The PDK used here is ASAP7 with modified .lib files: the timing, capacitance and power values were changed, while the .lef, .gds and wire RC files are unchanged. All results below are for the modified .lib, and differ from what the original PDK gives.

`src/rtl/pixel_kernel_seq.sv`:
```
`default_nettype none
// ============================================================================
// Module      : pixel_kernel_seq
// Description : Kernel sequencer for the pixel FSM. Issues one start pulse per
//               pixel, waits for each pixel-done, guards each wait with a
//               watchdog, and provides the local/adjacent saturating timers
//               whose terminal-count flags feed back to the pixel FSM.
// Revision    : 1.0 - initial release
// ============================================================================
module pixel_kernel_seq #(
    parameter int NPIX      = 9,
    parameter int CW        = 10,
    parameter int TO_CYCLES = 4095
) (
    input  logic          clk,
    input  logic          reset_n,
    input  logic          start_i,
    input  logic          abort_i,
    input  logic [CW-1:0] loc_max_clk,
    input  logic [CW-1:0] adj_max_clk,
    input  logic          loc_timer_en,
    input  logic          adj_timer_en,
    input  logic          pxl_done_i,
    output logic          pxl_start_o,
    output logic          loc_timer_m_o,
    output logic          adj_timer_m_o,
    output logic [3:0]    pxl_idx_o,
    output logic          busy_o,
    output logic          kernel_done_o,
    output logic          err_o
);

    localparam logic [2:0]  c_st_idle  = 3'd0;
    localparam logic [2:0]  c_st_start = 3'd1;
    localparam logic [2:0]  c_st_wait  = 3'd2;
    localparam logic [2:0]  c_st_gap   = 3'd3;
    localparam logic [2:0]  c_st_done  = 3'd4;

    localparam logic [3:0]  c_last_idx = 4'(NPIX - 1);
    localparam logic [15:0] c_to_limit = 16'(TO_CYCLES);

    // ------------------------------------------------------------------------
    // Local / adjacent timers: identical saturating counters. Index 0 is the
    // local timer, index 1 the adjacent timer.
    // ------------------------------------------------------------------------
    logic [1:0]    w_tmr_en;
    logic [CW-1:0] w_tmr_max [2];
    logic [1:0]    w_tmr_m;

    assign w_tmr_en     = {adj_timer_en, loc_timer_en};
    assign w_tmr_max[0] = loc_max_clk;
    assign w_tmr_max[1] = adj_max_clk;

    generate
        for (genvar g = 0; g < 2; g++) begin : g_timer
            logic [CW-1:0] r_cnt;

            // Clear while disabled; count up to the terminal value and hold
            // there (or hold wherever it is if the terminal was lowered below it).
            always_ff @(posedge clk or negedge reset_n) begin
                if (!reset_n) begin
                    r_cnt <= '0;
                end else if (!w_tmr_en[g]) begin
                    r_cnt <= '0;
                end else if (r_cnt < w_tmr_max[g]) begin
                    r_cnt <= r_cnt + 1'b1;
                end
            end

            assign w_tmr_m[g] = w_tmr_en[g] && (r_cnt == w_tmr_max[g]);
        end
    endgenerate

    assign loc_timer_m_o = w_tmr_m[0];
    assign adj_timer_m_o = w_tmr_m[1];

    // ------------------------------------------------------------------------
    // Kernel sweep FSM and its datapath (pixel index, watchdog, error flag)
    // ------------------------------------------------------------------------
    logic [2:0]  r_state;
    logic [2:0]  w_next_state;
    logic [3:0]  r_idx;
    logic [15:0] r_wd;
    logic        r_err;
    logic        w_idx_last;
    logic        w_wd_expired;

    assign w_idx_last   = (r_idx == c_last_idx);
    assign w_wd_expired = (r_wd == c_to_limit);

    // State register
    always_ff @(posedge clk or negedge reset_n) begin
        if (!reset_n) begin
            r_state <= c_st_idle;
        end else begin
            r_state <= w_next_state;
        end
    end

    // Next-state logic; abort overrides every transition, and a pixel-done
    // wins over a coincident watchdog expiry.
    always_comb begin
        w_next_state = r_state;
        if (abort_i) begin
            w_next_state = c_st_idle;
        end else begin
            case (r_state)
                c_st_idle:  if (start_i) w_next_state = c_st_start;
                c_st_start: w_next_state = c_st_wait;
                c_st_wait: begin
                    if (pxl_done_i) begin
                        w_next_state = w_idx_last ? c_st_done : c_st_gap;
                    end else if (w_wd_expired) begin
                        w_next_state = c_st_idle;
                    end
                end
                c_st_gap:   w_next_state = c_st_start;
                c_st_done:  w_next_state = c_st_idle;
                default:    w_next_state = c_st_idle;
            endcase
        end
    end

    // Moore outputs decoded from the registered state
    always_comb begin
        pxl_start_o   = (r_state == c_st_start);
        kernel_done_o = (r_state == c_st_done);
        busy_o        = (r_state != c_st_idle);
    end

    // Pixel index, watchdog and sticky error; all held on abort
    always_ff @(posedge clk or negedge reset_n) begin
        if (!reset_n) begin
            r_idx <= '0;
            r_wd  <= '0;
            r_err <= 1'b0;
        end else if (!abort_i) begin
            case (r_state)
                c_st_idle: begin
                    if (start_i) begin
                        r_idx <= '0;
                        r_err <= 1'b0;
                    end
                end
                c_st_start: begin
                    r_wd <= '0;
                end
                c_st_wait: begin
                    if (pxl_done_i) begin
                        if (!w_idx_last) begin
                            r_idx <= r_idx + 4'd1;
                        end
                    end else if (w_wd_expired) begin
                        r_err <= 1'b1;
                    end else begin
                        r_wd <= r_wd + 16'd1;
                    end
                end
                default: begin
                end
            endcase
        end
    end

    assign pxl_idx_o = r_idx;
    assign err_o     = r_err;

endmodule
`default_nettype wire

```
`config.mk`:
```
export PLATFORM = asap7
export DESIGN_NAME = pixel_kernel_seq
export DESIGN_NICKNAME = d
export VERILOG_FILES = /design/src/rtl/pixel_kernel_seq.sv
export SDC_FILE = /design/constraint.sdc
export NUM_CORES = 1
export LEC_CHECK = 0
export BUFFER_PORTS_ARGS = -buffer_cell BUFx2_ASAP7_75t_R
export CORE_MARGIN = 3
export CORE_UTILIZATION = 30
export CORNER = WC
export CTS_CLUSTER_SIZE = 16
export DETAILED_ROUTE_END_ITERATION = 12
export PLACE_DENSITY_LB_ADDON = 0.08
export SYNTH_ARGS = -nofsm -noshare
export SYNTH_HDL_FRONTEND = slang
export SYNTH_SLANG_ARGS = --single-unit
export TNS_END_PERCENT = 5
export WC_NLDM_LIB_FILES = /design/modified/asap7sc7p5t_AO_RVT_SS_nldm_211120.lib /design/modified/asap7sc7p5t_INVBUF_RVT_SS_nldm_220122.lib /design/modified/asap7sc7p5t_OA_RVT_SS_nldm_211120.lib /design/modified/asap7sc7p5t_SIMPLE_RVT_SS_nldm_211120.lib /design/modified/asap7sc7p5t_SEQ_RVT_SS_nldm_220123.lib
```
`constraint.sdc`:
```
# times in ps, capacitances in fF
create_clock -name clk -period 450 [get_ports clk]
set_input_delay 67.5 -clock clk [delete_from_list [all_inputs] [get_ports clk]]
set_output_delay 67.5 -clock clk [all_outputs]
set_load 5 [all_outputs]
```
`asap7_excerpts/config.mk`:
```
# Some lines of asap7/config.mk
# The design's config.mk overrides what is set with ?=.
export DONT_USE_CELLS          = *x1p*_ASAP7* *xp*_ASAP7*
export DONT_USE_CELLS          += SDF* ICG*
export MIN_ROUTING_LAYER       ?= M2
export MIN_CLK_ROUTING_LAYER   ?= M4
export MAX_ROUTING_LAYER       ?= M7
```
`asap7_excerpts/tech.lef`:
```
# Some lines of asap7/lef/asap7_tech_1x_201209.lef
LAYER M2
  TYPE ROUTING ;
  DIRECTION HORIZONTAL ;
  WIDTH 0.018 ;
  PITCH 0.045 0.036 ;
END M2
LAYER M3
  TYPE ROUTING ;
  DIRECTION VERTICAL ;
  PITCH 0.036 ;
  WIDTH 0.018 ;
END M3
LAYER M4
  TYPE ROUTING ;
  DIRECTION HORIZONTAL ;
  PITCH 0.048 ;
  WIDTH 0.024 ;
END M4
LAYER M5
  TYPE ROUTING ;
  DIRECTION VERTICAL ;
  PITCH 0.048 ;
  WIDTH 0.024 ;
END M5
LAYER M6
  TYPE ROUTING ;
  DIRECTION HORIZONTAL ;
  PITCH 0.064 ;
  WIDTH 0.032 ;
END M6
LAYER M7
  TYPE ROUTING ;
  DIRECTION VERTICAL ;
  PITCH 0.064 ;
  WIDTH 0.032 ;
  TYPE ROUTING ;
  DIRECTION VERTICAL ;
END M7
# Some lines of asap7/lef/asap7sc7p5t_28_R_1x_220121a.lef
SITE asap7sc7p5t
  CLASS CORE ;
  SIZE 0.054 BY 0.270 ;
END asap7sc7p5t
```
`asap7_excerpts/setRC.tcl`:
```
# Some lines of asap7/setRC.tcl
# Resistance in kohm and capacitance in fF, per um of wire. Final timing uses extracted values instead.
set_layer_rc -layer M2 -resistance 4.62311E-02 -capacitance 1.84542E-01
set_layer_rc -layer M3 -resistance 3.63251E-02 -capacitance 1.53955E-01
set_layer_rc -layer M4 -resistance 2.03083E-02 -capacitance 1.89434E-01
set_layer_rc -layer M5 -resistance 1.93005E-02 -capacitance 1.71593E-01
set_layer_rc -layer M6 -resistance 1.18619E-02 -capacitance 1.76146E-01
set_layer_rc -layer M7 -resistance 1.25311E-02 -capacitance 1.47030E-01
set_wire_rc -signal -resistance 3.23151E-02 -capacitance 1.73323E-01
set_wire_rc -clock -resistance 5.13971E-02 -capacitance 1.44549E-01
```
`asap7_excerpts/modified/cells.lib`:
```
/* Modified .lib (not the original ASAP7 values) */
/* Excerpt of the modified library that the flow read. Cells: for some kinds of gate, the type with
   the most total area after synthesis of the first run. It also covers part of the worst setup path
   after layout of the first run. Delay tables are given for some arcs of that path, cut to the rows
   and columns near its slews and loads. The other tables are samples, cut to their first index
   points. Units and nominal conditions, the same in each file, are given once. Everything else is
   left out. */
/* /design/modified/asap7sc7p5t_AO_RVT_SS_nldm_211120.lib (modified) */
library (asap7sc7p5t_AO_RVT_SS_nldm_211120) {
  delay_model : table_lookup;
  capacitive_load_unit (1,ff);
  leakage_power_unit : "1pW";
  time_unit : "1ps";
  voltage_unit : "1V";
  input_threshold_pct_fall : 50;
  input_threshold_pct_rise : 50;
  nom_voltage : 0.63;
  output_threshold_pct_fall : 50;
  output_threshold_pct_rise : 50;
  slew_lower_threshold_pct_fall : 10;
  slew_lower_threshold_pct_rise : 10;
  slew_upper_threshold_pct_fall : 90;
  slew_upper_threshold_pct_rise : 90;
  lu_table_template (delay_template_7x7_x1) {
    variable_1 : input_net_transition;
    variable_2 : total_output_net_capacitance;
  }
  power_lut_template (power_template_7x7_x1) {
    variable_1 : input_transition_time;
    variable_2 : total_output_net_capacitance;
  }
  cell (AO21x1_ASAP7_75t_R) {
    area : 0.08748;
    leakage_power () {
      value : 1132.85;
    }
    pin (Y) {
      direction : output;
      function : "(A1 * A2) + (B)";
      timing () {
        related_pin : "A1";
        timing_sense : positive_unate;
        timing_type : combinational;
        cell_rise (delay_template_7x7_x1) {
          index_1 ("5, 10, 20");
          index_2 ("0.72, 1.44");
          values ( \
            "21.3414, 25.8828", \
            "22.4336, 26.9776", \
            "24.5458, 29.0602" \
          );
        }
      }
      internal_power () {
        related_pin : "B";
        when : "(!A1 * !A2)";
        rise_power (power_template_7x7_x1) {
          index_1 ("5, 10, 20");
          index_2 ("0.72, 1.44, 2.88");
          values ( \
            "0.0751363, 0.0776012, 0.0794849", \
            "0.0729599, 0.0755201, 0.0775818", \
            "0.0689583, 0.0712235, 0.0737885" \
          );
        }
      }
    }
    pin (A1) {
      direction : input;
      capacitance : 0.612262;
    }
    pin (A2) {
      direction : input;
      capacitance : 0.62862;
    }
    pin (B) {
      direction : input;
      capacitance : 0.629678;
    }
  }
}
/* /design/modified/asap7sc7p5t_INVBUF_RVT_SS_nldm_220122.lib (modified) */
library (asap7sc7p5t_INVBUF_RVT_SS_nldm_211120) {
  lu_table_template (delay_template_7x7_x1) {
    variable_1 : input_net_transition;
    variable_2 : total_output_net_capacitance;
  }
  cell (BUFx2_ASAP7_75t_R) {
    area : 0.0729;
    pin (Y) {
      direction : output;
      function : "A";
      timing () {
        related_pin : "A";
        timing_sense : positive_unate;
        timing_type : combinational;
        cell_rise (delay_template_7x7_x1) {
          index_1 ("5, 10, 20, 40");
          index_2 ("1.44, 2.88, 5.76");
          values ( \
            "22.6986, 27.6255, 36.6098", \
            "24.4629, 29.4118, 38.3037", \
            "27.8042, 32.7085, 41.7011", \
            "34.1329, 39.0562, 48.0572" \
          );
        }
      }
    }
    pin (A) {
      direction : input;
      capacitance : 0.552085;
    }
  }
  cell (BUFx6f_ASAP7_75t_R) {
    area : 0.1458;
    leakage_power () {
      value : 3564.36;
    }
    pin (Y) {
      direction : output;
      function : "A";
    }
    pin (A) {
      direction : input;
      capacitance : 1.21997;
    }
  }
  cell (INVx1_ASAP7_75t_R) {
    area : 0.04374;
    leakage_power () {
      value : 664.729;
    }
    pin (Y) {
      direction : output;
      function : "!A";
      timing () {
        related_pin : "A";
        timing_sense : negative_unate;
        timing_type : combinational;
        cell_rise (delay_template_7x7_x1) {
          index_1 ("5, 10, 20");
          index_2 ("0.72, 1.44");
          values ( \
            "7.7501, 11.4062", \
            "9.13029, 12.8116", \
            "11.8638, 15.6225" \
          );
        }
      }
    }
    pin (A) {
      direction : input;
      capacitance : 0.636643;
    }
  }
}
/* /design/modified/asap7sc7p5t_OA_RVT_SS_nldm_211120.lib (modified) */
library (asap7sc7p5t_OA_RVT_SS_nldm_211120) {
  lu_table_template (delay_template_7x7_x1) {
    variable_1 : input_net_transition;
    variable_2 : total_output_net_capacitance;
  }
  cell (OAI21x1_ASAP7_75t_R) {
    area : 0.11664;
    leakage_power () {
      value : 1928.3;
    }
    pin (Y) {
      direction : output;
      function : "(!A1 * !A2) + (!B)";
      timing () {
        related_pin : "A1";
        timing_sense : negative_unate;
        timing_type : combinational;
        cell_rise (delay_template_7x7_x1) {
          index_1 ("5, 10, 20");
          index_2 ("0.72, 1.44");
          values ( \
            "11.9386, 15.6328", \
            "13.0531, 16.7298", \
            "15.4432, 19.1291" \
          );
        }
      }
    }
    pin (A1) {
      direction : input;
      capacitance : 0.915134;
    }
    pin (A2) {
      direction : input;
      capacitance : 0.778187;
    }
    pin (B) {
      direction : input;
      capacitance : 1.03913;
    }
  }
}
/* /design/modified/asap7sc7p5t_SIMPLE_RVT_SS_nldm_211120.lib (modified) */
library (asap7sc7p5t_SIMPLE_RVT_SS_nldm_211120) {
  lu_table_template (delay_template_7x7_x1) {
    variable_1 : input_net_transition;
    variable_2 : total_output_net_capacitance;
  }
  power_lut_template (power_template_7x7_x1) {
    variable_1 : input_transition_time;
    variable_2 : total_output_net_capacitance;
  }
  cell (AND2x2_ASAP7_75t_R) {
    area : 0.08748;
    pin (Y) {
      direction : output;
      function : "(A * B)";
      timing () {
        related_pin : "A";
        timing_sense : positive_unate;
        timing_type : combinational;
        cell_fall (delay_template_7x7_x1) {
          index_1 ("40, 80, 160");
          index_2 ("1.44, 2.88");
          values ( \
            "35.5416, 39.518", \
            "45.7298, 49.9034", \
            "59.4306, 64.012" \
          );
        }
      }
    }
    pin (A) {
      direction : input;
      capacitance : 0.416171;
    }
    pin (B) {
      direction : input;
      capacitance : 0.456061;
    }
  }
  cell (AND3x1_ASAP7_75t_R) {
    area : 0.08748;
    leakage_power () {
      value : 1281.63;
    }
    pin (Y) {
      direction : output;
      function : "(A * B * C)";
    }
    pin (A) {
      direction : input;
      capacitance : 0.510261;
    }
    pin (B) {
      direction : input;
      capacitance : 0.475354;
    }
    pin (C) {
      direction : input;
      capacitance : 0.474619;
    }
  }
  cell (AND4x1_ASAP7_75t_R) {
    area : 0.10206;
    pin (Y) {
      direction : output;
      function : "(A * B * C * D)";
      timing () {
        related_pin : "B";
        timing_sense : positive_unate;
        timing_type : combinational;
        cell_rise (delay_template_7x7_x1) {
          index_1 ("5, 10, 20, 40");
          index_2 ("0.72, 1.44, 2.88");
          values ( \
            "34.6143, 40.0788, 49.3214", \
            "35.5811, 41.0669, 50.3087", \
            "37.4335, 42.9727, 52.1906", \
            "41.4576, 46.8693, 56.07" \
          );
        }
      }
    }
    pin (A) {
      direction : input;
      capacitance : 0.514347;
    }
    pin (B) {
      direction : input;
      capacitance : 0.475175;
    }
    pin (C) {
      direction : input;
      capacitance : 0.471797;
    }
    pin (D) {
      direction : input;
      capacitance : 0.489627;
    }
  }
  cell (MAJx2_ASAP7_75t_R) {
    area : 0.13122;
    leakage_power () {
      value : 2879;
    }
    pin (Y) {
      direction : output;
      function : "(A * B) + (A * C) + (B * C)";
      timing () {
        related_pin : "A";
        timing_sense : positive_unate;
        timing_type : combinational;
        cell_rise (delay_template_7x7_x1) {
          index_1 ("5, 10");
          index_2 ("1.44, 2.88");
          values ( \
            "34.5639, 40.9835", \
            "36.2266, 42.6283" \
          );
        }
      }
    }
    pin (A) {
      direction : input;
      capacitance : 0.428028;
    }
    pin (B) {
      direction : input;
      capacitance : 0.805597;
    }
    pin (C) {
      direction : input;
      capacitance : 0.679618;
    }
  }
  cell (NAND2x1_ASAP7_75t_R) {
    area : 0.08748;
    leakage_power () {
      value : 601.741;
    }
    pin (Y) {
      direction : output;
      function : "(!A) + (!B)";
      timing () {
        related_pin : "A";
        timing_sense : negative_unate;
        timing_type : combinational;
        cell_rise (delay_template_7x7_x1) {
          index_1 ("5, 10");
          index_2 ("0.72, 1.44, 2.88");
          values ( \
            "14.9452, 19.6842, 28.9624", \
            "16.5869, 21.3665, 30.6832" \
          );
        }
      }
      internal_power () {
        related_pin : "B";
        rise_power (power_template_7x7_x1) {
          index_1 ("5, 10");
          index_2 ("0.72, 1.44, 2.88");
          values ( \
            "0.174962, 0.180435, 0.184416", \
            "0.167777, 0.174629, 0.179375" \
          );
        }
      }
    }
    pin (A) {
      direction : input;
      capacitance : 1.03589;
    }
    pin (B) {
      direction : input;
      capacitance : 1.03538;
    }
  }
  cell (NOR2x1_ASAP7_75t_R) {
    area : 0.08748;
    leakage_power () {
      value : 838.569;
    }
    pin (Y) {
      direction : output;
      function : "(!A * !B)";
    }
    pin (A) {
      direction : input;
      capacitance : 0.902597;
    }
    pin (B) {
      direction : input;
      capacitance : 0.917428;
    }
  }
  cell (NOR3x1_ASAP7_75t_R) {
    area : 0.16038;
    pin (Y) {
      direction : output;
      function : "(!A * !B * !C)";
      timing () {
        related_pin : "B";
        timing_sense : negative_unate;
        timing_type : combinational;
        cell_rise (delay_template_7x7_x1) {
          index_1 ("20, 40");
          index_2 ("0.72, 1.44, 2.88");
          values ( \
            "11.6376, 14.2713, 19.5082", \
            "13.7005, 16.7681, 22.2151" \
          );
        }
      }
    }
    pin (A) {
      direction : input;
      capacitance : 1.18718;
    }
    pin (B) {
      direction : input;
      capacitance : 1.1508;
    }
    pin (C) {
      direction : input;
      capacitance : 1.10748;
    }
  }
  cell (OR4x1_ASAP7_75t_R) {
    area : 0.10206;
    leakage_power () {
      value : 1249.87;
    }
    pin (Y) {
      direction : output;
      function : "(A) + (B) + (C) + (D)";
    }
    pin (A) {
      direction : input;
      capacitance : 0.587227;
    }
    pin (B) {
      direction : input;
      capacitance : 0.540473;
    }
    pin (C) {
      direction : input;
      capacitance : 0.536204;
    }
    pin (D) {
      direction : input;
      capacitance : 0.556443;
    }
  }
  cell (OR5x1_ASAP7_75t_R) {
    area : 0.11664;
    pin (Y) {
      direction : output;
      function : "(A) + (B) + (C) + (D) + (E)";
      timing () {
        related_pin : "A";
        timing_sense : positive_unate;
        timing_type : combinational;
        cell_fall (delay_template_7x7_x1) {
          index_1 ("10, 20");
          index_2 ("1.44, 2.88, 5.76");
          values ( \
            "41.7848, 48.8402, 60.1975", \
            "42.7721, 49.836, 61.2068" \
          );
        }
      }
    }
    pin (A) {
      direction : input;
      capacitance : 0.512041;
    }
    pin (B) {
      direction : input;
      capacitance : 0.460823;
    }
    pin (C) {
      direction : input;
      capacitance : 0.459186;
    }
    pin (D) {
      direction : input;
      capacitance : 0.460542;
    }
    pin (E) {
      direction : input;
      capacitance : 0.49997;
    }
  }
  cell (TIEHIx1_ASAP7_75t_R) {
    area : 0.04374;
    leakage_power () {
      value : 0.86896;
    }
    pin (H) {
      direction : output;
      function : "1";
    }
  }
  cell (XNOR2x2_ASAP7_75t_R) {
    area : 0.16038;
    leakage_power () {
      value : 3148.76;
    }
    pin (Y) {
      direction : output;
      function : "(A * B) + (!A * !B)";
      timing () {
        related_pin : "A";
        timing_sense : positive_unate;
        timing_type : combinational;
        when : "B";
        cell_rise (delay_template_7x7_x1) {
          index_1 ("5, 10, 20");
          index_2 ("1.44, 2.88, 5.76");
          values ( \
            "19.0133, 22.5222, 28.585", \
            "19.8023, 23.3125, 29.3759", \
            "21.3575, 24.8612, 30.9265" \
          );
        }
      }
    }
    pin (A) {
      direction : input;
      capacitance : 0.703709;
    }
    pin (B) {
      direction : input;
      capacitance : 0.669857;
    }
  }
}
/* /design/modified/asap7sc7p5t_SEQ_RVT_SS_nldm_220123.lib (modified) */
library (asap7sc7p5t_SEQ_RVT_SS_nldm_220123) {
  lu_table_template (delay_template_7x7) {
    variable_1 : input_net_transition;
    variable_2 : total_output_net_capacitance;
  }
  power_lut_template (passive_power_template_7x1) {
    variable_1 : input_transition_time;
  }
  cell (DFFASRHQNx1_ASAP7_75t_R) {
    area : 0.37908;
    leakage_power () {
      value : 2362.59;
    }
    pin (QN) {
      direction : output;
      function : "IQN";
      timing () {
        related_pin : "CLK";
        timing_sense : non_unate;
        timing_type : rising_edge;
        cell_fall (delay_template_7x7) {
          index_1 ("10, 20, 40");
          index_2 ("1.44, 2.88, 5.76, 11.52");
          values ( \
            "80.5654, 93.06, 111.132, 139.909", \
            "83.8021, 96.301, 114.381, 143.141", \
            "89.8779, 102.385, 120.453, 149.244" \
          );
        }
      }
    }
    pin (CLK) {
      direction : input;
      capacitance : 0.377564;
      internal_power () {
        when : "(!D * !RESETN * !SETN * !QN)";
        rise_power (passive_power_template_7x1) {
          index_1 ("5, 10, 20");
          values ( \
            "0.159201, 0.158022, 0.156155" \
          );
        }
      }
    }
    pin (D) {
      direction : input;
      capacitance : 0.459196;
    }
    pin (RESETN) {
      direction : input;
      capacitance : 0.612502;
    }
    pin (SETN) {
      direction : input;
      capacitance : 0.892977;
    }
    ff (IQN,IQNN) {
      clear : "!SETN";
      clocked_on : "CLK";
      next_state : "!D";
      preset : "!RESETN";
    }
  }
}
```
The following results are with the modified .lib, not the original.
# Yosys cells after proc, flatten, opt, wreduce, memory -nomap -nowiden
# Cells that the tools add are included.
classes:
  n_addsub: 4
  order_cmp: 2
  eq_ne: 18
  muxes: 21
  n_bitwise: 1
  reduce_logical: 10
ops:
  columns: ["operator", "count"]
  rows:
  - ["10-bit 2-to-1 mux", 4]
  - ["16-bit 2-to-1 mux", 2]
  - ["16-bit one-hot mux with 2 select lines", 1]
  - ["10-bit by 1-bit adder with 10-bit output (second input constant)", 2]
  - ["10-bit equality test", 2]
  - ["10-bit less-than comparator", 2]
  - ["16-bit by 1-bit adder with 16-bit output (second input constant)", 1]
  - ["16-bit by 12-bit equality test with 1-bit output (second input constant)", 1]
  - ["3-bit 2-to-1 mux", 5]
  - ["4-bit 2-to-1 mux", 3]
  - ["2-bit inequality test (second input constant)", 6]
  - ["3-bit one-hot mux with 4 select lines", 1]
  - ["5-bit AND reduction", 2]
  - ["4-bit one-hot mux with 2 select lines", 1]
  - ["3-bit by 2-bit equality test with 1-bit output (second input constant)", 2]
  - ["4-bit by 1-bit adder with 4-bit output (second input constant)", 1]
  - ["4-bit equality test (second input constant)", 1]
  - ["2-bit by 1-bit inequality test with 1-bit output (second input constant)", 2]
  - ["4-bit inequality test (second input constant)", 1]
  - ["4-bit AND reduction", 1]
  - ["2-bit nonzero test", 2]
  - ["3-bit by 1-bit equality test with 1-bit output (second input constant)", 1]
  - ["3-bit equality test (second input constant)", 1]
  - ["3-bit logical NOT", 1]
  - ["other kinds (7)", 10]
word_totals:
  register_bits: 44
  input_bits: 27
  output_inout_bits: 10
  wordCells: 62

# Logic depth before layout (Yosys ltp)
# Gate-level depths: netlist of the first run.
logic_depth:
  word_depth: 5
  ltp_mapped: 9
  mapped_depth_nobuf: 6

# Worst setup path after synthesis of the first run
# Ideal clock, no wire load.
synth_timing:
  path_kind: "register to register"
  from: "register r_wd[1]"
  to: "register r_wd[9]"
  setup_time_ps: 30.9
  arrival_ps: 355.4
  required_ps: 419.1
  path_slack_ps: 63.7
  stages_incl_launch_ff: 10
  path_buffers: 3
  synth_period_minus_slack_ps: 386.3
  cell_sequence: "DFFASRHQNx1 -> OR3x1 -> BUFx3 -> NOR3x1 -> AO21x2 -> AOI221x1 -> BUFx6f -> BUFx6f -> AO21x1 -> OAI21x1"
synth_between:
  elab_chain_len: 4
  elab_cells_between_ends: 7
  cone_classes: "add/sub (1); eq/ne (2); mux (3); reduce/logical (1)"
synth_lines:
  columns: ["item", "line_no", "rtl"]
  rows:
  - ["start: declaration", "83", "logic [15:0] r_wd;"]
  - ["start signal: assignment", "156", "r_wd <= r_wd + 16'd1;"]
  - ["16-bit by 1-bit adder with 16-bit output", "156", null]
  - ["16-bit 2-to-1 mux", "153", "end else if (w_wd_expired) begin"]
  - ["16-bit 2-to-1 mux", "149", "if (pxl_done_i) begin"]
  - ["16-bit one-hot mux with 2 select lines", "138", "case (r_state)"]
# Several ways; a longest one is shown, not always the timed one. The select of a mux whose other input is x is not followed.
# A chain may end at the register's enable or synchronous reset.

# Worst setup path after layout of the first run
layout_timing:
  from: "register g_timer[0].r_cnt[7]"
  to: "output port loc_timer_m_o"
layout_between:
  elab_chain_len: 2
layout_lines:
  columns: ["item", "line_no", "rtl"]
  rows:
  - ["start: declaration", "56", "logic [CW-1:0] r_cnt;"]
  - ["start signal: assignment", "66", "r_cnt <= r_cnt + 1'b1;"]
  - ["10-bit equality test", "70", "assign w_tmr_m[g] = w_tmr_en[g] && (r_cnt == w_tmr_max[g]);"]
  - ["1-bit logical AND", "70", null]
  - ["end: declaration", "25", "output logic loc_timer_m_o,"]
# No other way between the ends.

# The excerpt's cells in the synthesized netlist of the first run
synth_cell_usage:
  columns: ["cell_type", "count", "area_um2"]
  rows:
  - ["DFFASRHQNx1", 44, 16.680]
  - ["AO21x1", 27, 2.362]
  - ["NAND2x1", 24, 2.100]
  - ["XNOR2x2", 13, 2.085]
  - ["INVx1", 42, 1.837]
  - ["AND3x1", 19, 1.662]
  - ["NOR2x1", 16, 1.400]
  - ["OAI21x1", 12, 1.400]
  - ["AND2x2", 12, 1.050]
  - ["BUFx6f", 7, 1.021]
  - ["OR4x1", 10, 1.021]
  - ["AND4x1", 9, 0.919]
  - ["BUFx2", 7, 0.510]
  - ["NOR3x1", 3, 0.481]
  - ["OR5x1", 4, 0.467]
  - ["MAJx2", 3, 0.394]
  - ["TIEHIx1", 1, 0.044]
  - ["other types (20)", 78, 9.433]
  - ["all cells", 331, 44.863]

# Cell delays on the worst setup path of the routed design of the first run
# With extracted wires. A load is pins plus wire; the timer also models wire resistance, so a delay can differ from the table's value at that load.
layout_launch:
  path_kind: "register to output"
  launch_clock_arrival_ps: 77.7
layout_path_arcs:
  columns: ["cell_type", "pins", "edges", "input_wire_delay_ps", "input_slew_ps", "load_cap_fF", "cell_delay_ps", "out_arrival_ps"]
  rows:
  - ["DFFASRHQNx1", "CLK->QN", "rise->fall", 0.0, 34.3, 4.25, 109.0, 186.7]
  - ["AND2x2", "A->Y", "fall->fall", 0.2, 66.8, 1.39, 42.2, 229.2]
  - ["OR5x1", "A->Y", "fall->fall", 0.1, 14.1, 2.85, 48.9, 278.2]
  - ["NOR3x1", "B->Y", "fall->rise", 0.3, 31.2, 0.58, 12.2, 290.7]
  - ["AND4x1", "B->Y", "rise->rise", 0.0, 12.8, 0.56, 34.9, 325.6]
  - ["BUFx2", "A->Y", "rise->rise", 0.0, 17.6, 5.36, 39.2, 364.9]
layout_capture:
  arrival_ps: 365.7
  required_ps: 382.5
  path_slack_ps: 16.8

The following results are with the modified .lib, not the original.
==> key figures, run 1 <==
Status
  • Status: finished clean

CTS
  • Clock sinks: 44
  • H-tree levels: 2
  • Max clock buf depth: 2
  • Clk Latency, worst-skew pair: 79 ps
  • CTS tree: done
  • Clk slew on worst S/H paths: around 36 ps
  • CTS Buf Count: 5
  • # hold bufs at CTS: 0
  • Clk root buf: BUFx4

Drt
  • Antenna Violating Nets Remaining: 0
  • Residual DRC count: 0
  • Detailed Route WL: approximately 930 µm
  • Wirelength per Cell: around 1.8 µm
  • First-pass DRT Iterations: 3
  • M3 wire length: approximately 410 µm
  • Top sig layer: M5
  • Wire length on M2: 419 µm
  • DR WL M4: 65 µm
  • Via density: just over 6
  • Initial DRC Count: 42
  • Vias: 3146

Floorplan
  • DIE WIDTH: about 18 µm
  • Die area: around 330 µm²
  • Initial Util: 0.309
  • I/O pin cnt: 37
  • Die Y: roughly 18 µm
  • Row count: 44
  • Core Box Area: ~140 µm²

Worst setup path
  • Critical path data required time: 383 ps
  • Crit Reg-Reg Startpoint: g_timer[1].r_cnt[7]$_DFFE_PN0P_
  • Critical path fanouts, max: 6
  • Startpoint Class: flip-flop
  • R2r endpoint: g_timer[1].r_cnt[4]$_DFFE_PN0P_
  • Flop-to-flop setup slack: around 20 ps
  • Arrival @ worst endpoint: approximately 370 ps
  • Critical Path Sink Type: output pin
  • Critical path class: reg2out
  • Reg2reg path depth: 8

Synthesis
  • Yosys warns: 1
  • Cell count after synthesis: ~330
  • Unique masters post-synth: 37
  • Yosys top cell area share: 0.372
  • Post-synthesis adder-cell area fraction: 0.00877
  • Post-Syn Area per Cell: 0.136 µm²
  • Post-synthesis compound-gate area fraction: 0.206
  • Area contributors post-synth: DFFASRHQNx1 37%, AO21x1 5.3%, NAND2x1 4.7%, XNOR2x2 4.6%, INVx1 4.1%
  • Simple-gate share of the synthesized area: 0.268
  • Largest family of logic cells by synthesized area: simple AND/OR/NAND/NOR gates
  • Xor/xnor share of the synthesized area: 0.0608
  • Synth area leader: DFFASRHQNx1
  • Post-synthesis sequential area ratio: 0.372
  • Synthesis-stage register bit count: 44
  • Post-Syn Area: ~45 µm²

STA
  • Slew at the pin closest to its max-slew limit: 231 ps
  • Final Hold Viols: 0
  • Unrepaired setup endpoints after global routing: false
  • Max Clk Rate: 2310 MHz
  • Fin. max-slew vios: 0
  • Setup Viol. Count Final: 0
  • TNS Setup: 0 ps
  • Tmin final: about 430 ps
  • Final worst path period share: 0.963
  • Slew HR: 0.277
  • Worst clock skew: ~5.6 ps

Final layout
  • Ant diodes: 0
  • Share of post-route cells with drive strength above 1: 0.322
  • Most common cell after layout, fill and taps aside: BUFx2
  • # nets final: roughly 450
  • Finished Core Util: 0.361
  • Most frequent cells in the layout: 49 x BUFx2, 44 x DFFASRHQNx1, 44 x TIEHIx1
  • Synthesis-to-finish area growth: 16.6%

Power and ir drop
  • P_leak: between 400 and 500 nW
  • PD cells: 3190 mW/mm²
  • Max VDD drop: ~1 mV
  • Total power: between 0.15 and 0.2 mW

Global route
  • Vias in the first global route: about 2900
  • First-pass GRT wire length: 1480 µm
  • Largest net degree at the start of global routing: 25
  • GRT Overall Usage: 0.0347
  • GR Overflow Total: 0

Place
  • IO Port Bufs: 36
  • Hpwl dp: ~700 µm
  • Routability-driven placement congestion ratio: between 0.5 and 0.6

Flow run
  • MaxCap Viol Count: 0

Hold path
  • HP Class: in2async
## metal layers
layer	global-route usage	vias to the layer above
M1	-	1269
M2	0.0827	1766
M3	0.0608	85
M4	0.0155	26
M5	0.0109	0
M6	0	0
M7	0	-
## cell families after synthesis
family	Yosys count
AO/OA/AOI/OAI	82
XOR/XNOR	17
flip-flops	44
AND/OR/NAND/NOR	126
adder cells (fa/ha/maj)	3
buffers and inverters	58
other	1
## cells in the mapped netlist (all sizes together)
cell type  instances
DFFASRHQN         44
INV               42
AO21              28
NAND2             24
AND3              20
BUF               16
NOR2              16
XNOR2             13
AND2              12
OA21              12
OAI21             12
OR2               11
OR3               11
OR4               11
AND4              10
OA211              9
OAI22              8
AOI21              5
OA22               4
OR5                4
XOR2               4
MAJ                3
NOR3               3
AND5               2
AOI211             2
NAND3              2
AO31               1
AOI221             1
TIEHI              1
## worst max-delay path by stage
stage	start	to	slack, ps	depth (start not counted)
after floorplan	r_wd[1]$_DFFE_PN0P_	r_wd[9]$_DFFE_PN0P_	64	9
after global routing	g_timer[1].r_cnt[7]$_DFFE_PN0P_	g_timer[1].r_cnt[2]$_DFFE_PN0P_	1	8
final	g_timer[0].r_cnt[7]$_DFFE_PN0P_	loc_timer_m_o	17	5
after CTS	g_timer[1].r_cnt[7]$_DFFE_PN0P_	adj_timer_m_o	7	5
after global placement	g_timer[1].r_cnt[7]$_DFFE_PN0P_	g_timer[1].r_cnt[4]$_DFFE_PN0P_	29	7
after detailed placement	g_timer[1].r_cnt[7]$_DFFE_PN0P_	g_timer[1].r_cnt[5]$_DFFE_PN0P_	27	7
## registers in the layout, summed over array words and instances (netlist names)
register / count
pxl_idx_o: 4
err_o: 1
r_state: 3
r_wd: 16
g_timer.r_cnt: 20
## final cells by class
cell class | count | area, µm²
multi-input cells | 228 | 24.4
fillers | 774 | 92.7
tie cells | 44 | 1.92
well taps | 88 | 2.57
clock buffers | 8 | 0.977
repair buffers | 53 | 3.92
flip-flops and latches | 44 | 16.7
inverters | 42 | 1.84
## stage by stage
step	hold slack, ps	instance area [µm²]	setup WS (ps)	cells
global placement	78.0	51.2	29.5	497
global route	7.44	52.3	1.12	507
CTS	9.38	52.2	6.54	505
finish	6.25	52.3	16.8	507
detailed placement	77.6	51.2	26.7	497
floorplan	42.6	46.7	63.7	374
## critical path, stage by stage (launching register included)
cell and delay (ps):
DFFASRHQNx1 109, AND2x2 42, OR5x1 49, NOR3x1 12, AND4x1 35, BUFx2 39
## power breakdown
group	internal, mW	leakage (nW)	switching (mW)	total [mW]
sequential	0.0449	48.5	0.00428	0.0492
clock	0.0346	10.8	0.0295	0.0640
combinational	0.0228	373	0.0306	0.0538
total	0.102	432	0.0644	0.167
## what timing repair did
action / CTS / global route
endpoints found under the setup margin: 0 / 1
gates resized for setup: 0 / 1
setup buffers: 0 / 2
(Power assumes the default switching activity.)
==> run 2: changes to the inputs <==
--- a/config.mk
+++ b/config.mk
@@ -9,7 +9,7 @@
 export CORE_MARGIN = 3
 export CORE_UTILIZATION = 30
 export CORNER = WC
-export CTS_CLUSTER_SIZE = 16
+export CTS_CLUSTER_SIZE = 10
 export DETAILED_ROUTE_END_ITERATION = 12
 export PLACE_DENSITY_LB_ADDON = 0.08
 export SYNTH_ARGS = -nofsm -noshare
==> constraint.sdc (replaced) <==
# times in ps, capacitances in fF
create_clock -name clk -period 450 [get_ports clk]
set_input_delay 22.5 -clock clk [delete_from_list [all_inputs] [get_ports clk]]
set_output_delay 22.5 -clock clk [all_outputs]
set_load 5 [all_outputs]
The following results are with the modified .lib, not the original.
==> key figures, run 2 (synthesized netlist as in run 1, its figures left out) <==
Status
  • Status: finished clean

STA
  • Worst clock skew: 5.13 ps (-0.436 ps)
  • Final worst path period share: 0.926 (-0.0361)
  • Fin. max-slew vios: 0 (unchanged)
  • Tmin final: 417 ps (-16.3 ps)
  • Slew at the pin closest to its max-slew limit: 198 ps (-33.5 ps)
  • Hold_ws: 0.633 ps (-5.62 ps)
  • Max Clk Rate: 2400 MHz (+3.9%)
  • Unrepaired setup endpoints after global routing: false
  • Setup Viol. Count Final: 0 (unchanged)
  • TNS Setup: 0 ps (unchanged)
  • Final Hold Viols: 0 (unchanged)
  • Slew HR: 0.382 (+0.105)

Final layout
  • Synthesis-to-finish area growth: 16.9%
  • # nets final: 450 (+1.1%)
  • Share of post-route cells with drive strength above 1: 0.329 (+0.00641)
  • Biggest register: g_timer.r_cnt
  • Largest register FFs: 20 (unchanged)
  • # fillers: 789 (+1.9%)
  • Ant diodes: 0 (unchanged)
  • Post-route insts no fill: 511 (+0.79%)
  • Multi-input logic area: 24.4 µm² (unchanged)
  • Most frequent cells in the layout: 58 x BUFx2, 44 x DFFASRHQNx1, 44 x TIEHIx1
  • Final std cell area, no fill: 52.5 µm² (+0.25%)
  • Most common cell after layout, fill and taps aside: BUFx2
  • Reg area: 16.7 µm² (unchanged)

Floorplan
  • I/O pin cnt: 37 (unchanged)
  • Die area: 332 µm² (unchanged)
  • DIE WIDTH: 18.2 µm (unchanged)
  • Die Y: 18.2 µm (unchanged)
  • Initial Util: 0.309 (unchanged)
  • Row count: 44 (unchanged)
  • Core Box Area: 145 µm² (unchanged)

Worst setup path
  • Startpoint Class: flip-flop
  • Critical Path Sink Type: flip-flop
  • Flop-to-flop setup slack: 33 ps (+13 ps)
  • Critical path class: reg2reg
  • Crit-path max cell delay: 99 ps (-10 ps)
  • Critical path fanouts, max: 12 (+6)
  • CP top delay family: simple AND/OR/NAND/NOR gates
  • Critical path, cell by cell: NAND2x1 -> OR2x2 -> AO21x2 -> AOI221x1 -> BUFx2 -> AND5x1 -> OR2x2
  • CP max stage cell: DFFASRHQNx1
  • Worst path bufs/invs: 1 (unchanged)
  • Reg2reg path depth: 7 (-1)
  • Arrival @ worst endpoint: 475 ps (+109 ps)
  • Critical path data required time: 508 ps (+125 ps)
  • Most frequent CP cell: OR2x2
  • R2r endpoint: r_wd[5]$_DFFE_PN0P_
  • Crit Reg-Reg Startpoint: r_state[0]$_DFFE_PN0P_

Drt
  • Wirelength per Cell: 1.82 µm (-0.68%)
  • Antenna Violating Nets Remaining: 0 (unchanged)
  • Vias: 3211 (+2.1%)
  • DR WL M4: 64 µm (-1.5%)
  • Detailed Route WL: 931 µm (+0.11%)
  • Residual DRC count: 0 (unchanged)
  • First-pass DRT Iterations: 4 (+1)
  • Initial DRC Count: 73 (+74%)
  • Top sig layer: M5
  • Via density: 6.28 (+1.3%)
  • Wire length on M2: 413 µm (-1.4%)
  • M3 wire length: 421 µm (+2.4%)

Place
  • Routability-driven placement congestion ratio: 0.496 (-0.88%)
  • Hpwl dp: 706 µm (+0.54%)
  • Number of placed cells counting well taps: 495 (-0.40%)
  • IO Port Bufs: 36 (unchanged)
  • Placed cell area: 51.1 µm² (-0.20%)

CTS
  • Setup Buffers After CTS: 0 (unchanged)
  • CTS Buf Count: 5 (unchanged)
  • CTS tree: done
  • H-tree levels: 2 (unchanged)
  • # hold bufs at CTS: 8 (+8)
  • Post-CTS sizing: 0 (unchanged)
  • Max clock buf depth: 2 (unchanged)
  • Clk Latency, worst-skew pair: 78 ps (about the same)
  • Clk root buf: BUFx4
  • Clk slew on worst S/H paths: 34 ps (-2 ps)
  • Clock sinks: 44 (unchanged)

Power and ir drop
  • P_leak: 432 nW (-0.15%)
  • PD cells: 2990 mW/mm² (-6.4%)
  • Max VDD drop: 1.45 mV (+45%)
  • Total power: 0.157 mW (-6.1%)

Global route
  • Vias in the first global route: 3069 (+4.7%)
  • GRT Overall Usage: 0.0347 (about the same)
  • Largest net degree at the start of global routing: 33 (+32%)
  • GR Overflow Total: 0 (unchanged)
  • First-pass GRT wire length: 1480 µm (about the same)

Hold path
  • HP Class: in2async

Flow run
  • MaxCap Viol Count: 0 (unchanged)
[run 2: metal layers]
metal  vias to the layer above  track usage
M1                        1278            -
M2                        1837       0.0777
M3                          73       0.0647
M4                          23       0.0165
M5                           0       0.0105
M6                           0            0
M7                           -            0
[run 2: final cells by class]
type / instances / area share
clock buffers: 7 / 0.0139
well taps: 88 / 0.0489
multi-input cells: 228 / 0.466
inverters: 42 / 0.0350
repair buffers: 58 / 0.0820
flip-flops and latches: 44 / 0.318
tie cells: 44 / 0.0367
[run 2: worst max-delay path by stage]
stage          cells after the start  slack [ps]                         endpoint                       startpoint
5_1_grt                            7          17              r_wd[5]$_DFFE_PN0P_           r_state[0]$_DFFE_PN0P_
4_1_cts                            7          30              r_wd[5]$_DFFE_PN0P_           r_state[0]$_DFFE_PN0P_
3_3_place_gp                       7          39  g_timer[1].r_cnt[4]$_DFFE_PN0P_  g_timer[1].r_cnt[7]$_DFFE_PN0P_
2_1_floorplan                      9          64              r_wd[9]$_DFFE_PN0P_              r_wd[1]$_DFFE_PN0P_
3_5_place_dp                       7          33              r_wd[5]$_DFFE_PN0P_           r_state[0]$_DFFE_PN0P_
6_report                           7          33              r_wd[5]$_DFFE_PN0P_           r_state[0]$_DFFE_PN0P_
[run 2: stage by stage]
step           worst slack (ps)   util
2_1_floorplan              63.7      -
3_3_place_gp               39.3  0.352
3_5_place_dp               33.2  0.352
4_1_cts                    30.4  0.361
5_1_grt                    17.0  0.362
6_report                   33.1  0.362
[run 2: power breakdown]
| group | switching, mW | internal, mW |
|---|---|---|
| clock | 0.0281 | 0.0248 |
| sequential | 0.00462 | 0.0449 |
| combinational | 0.0305 | 0.0234 |
| total | 0.0633 | 0.0931 |
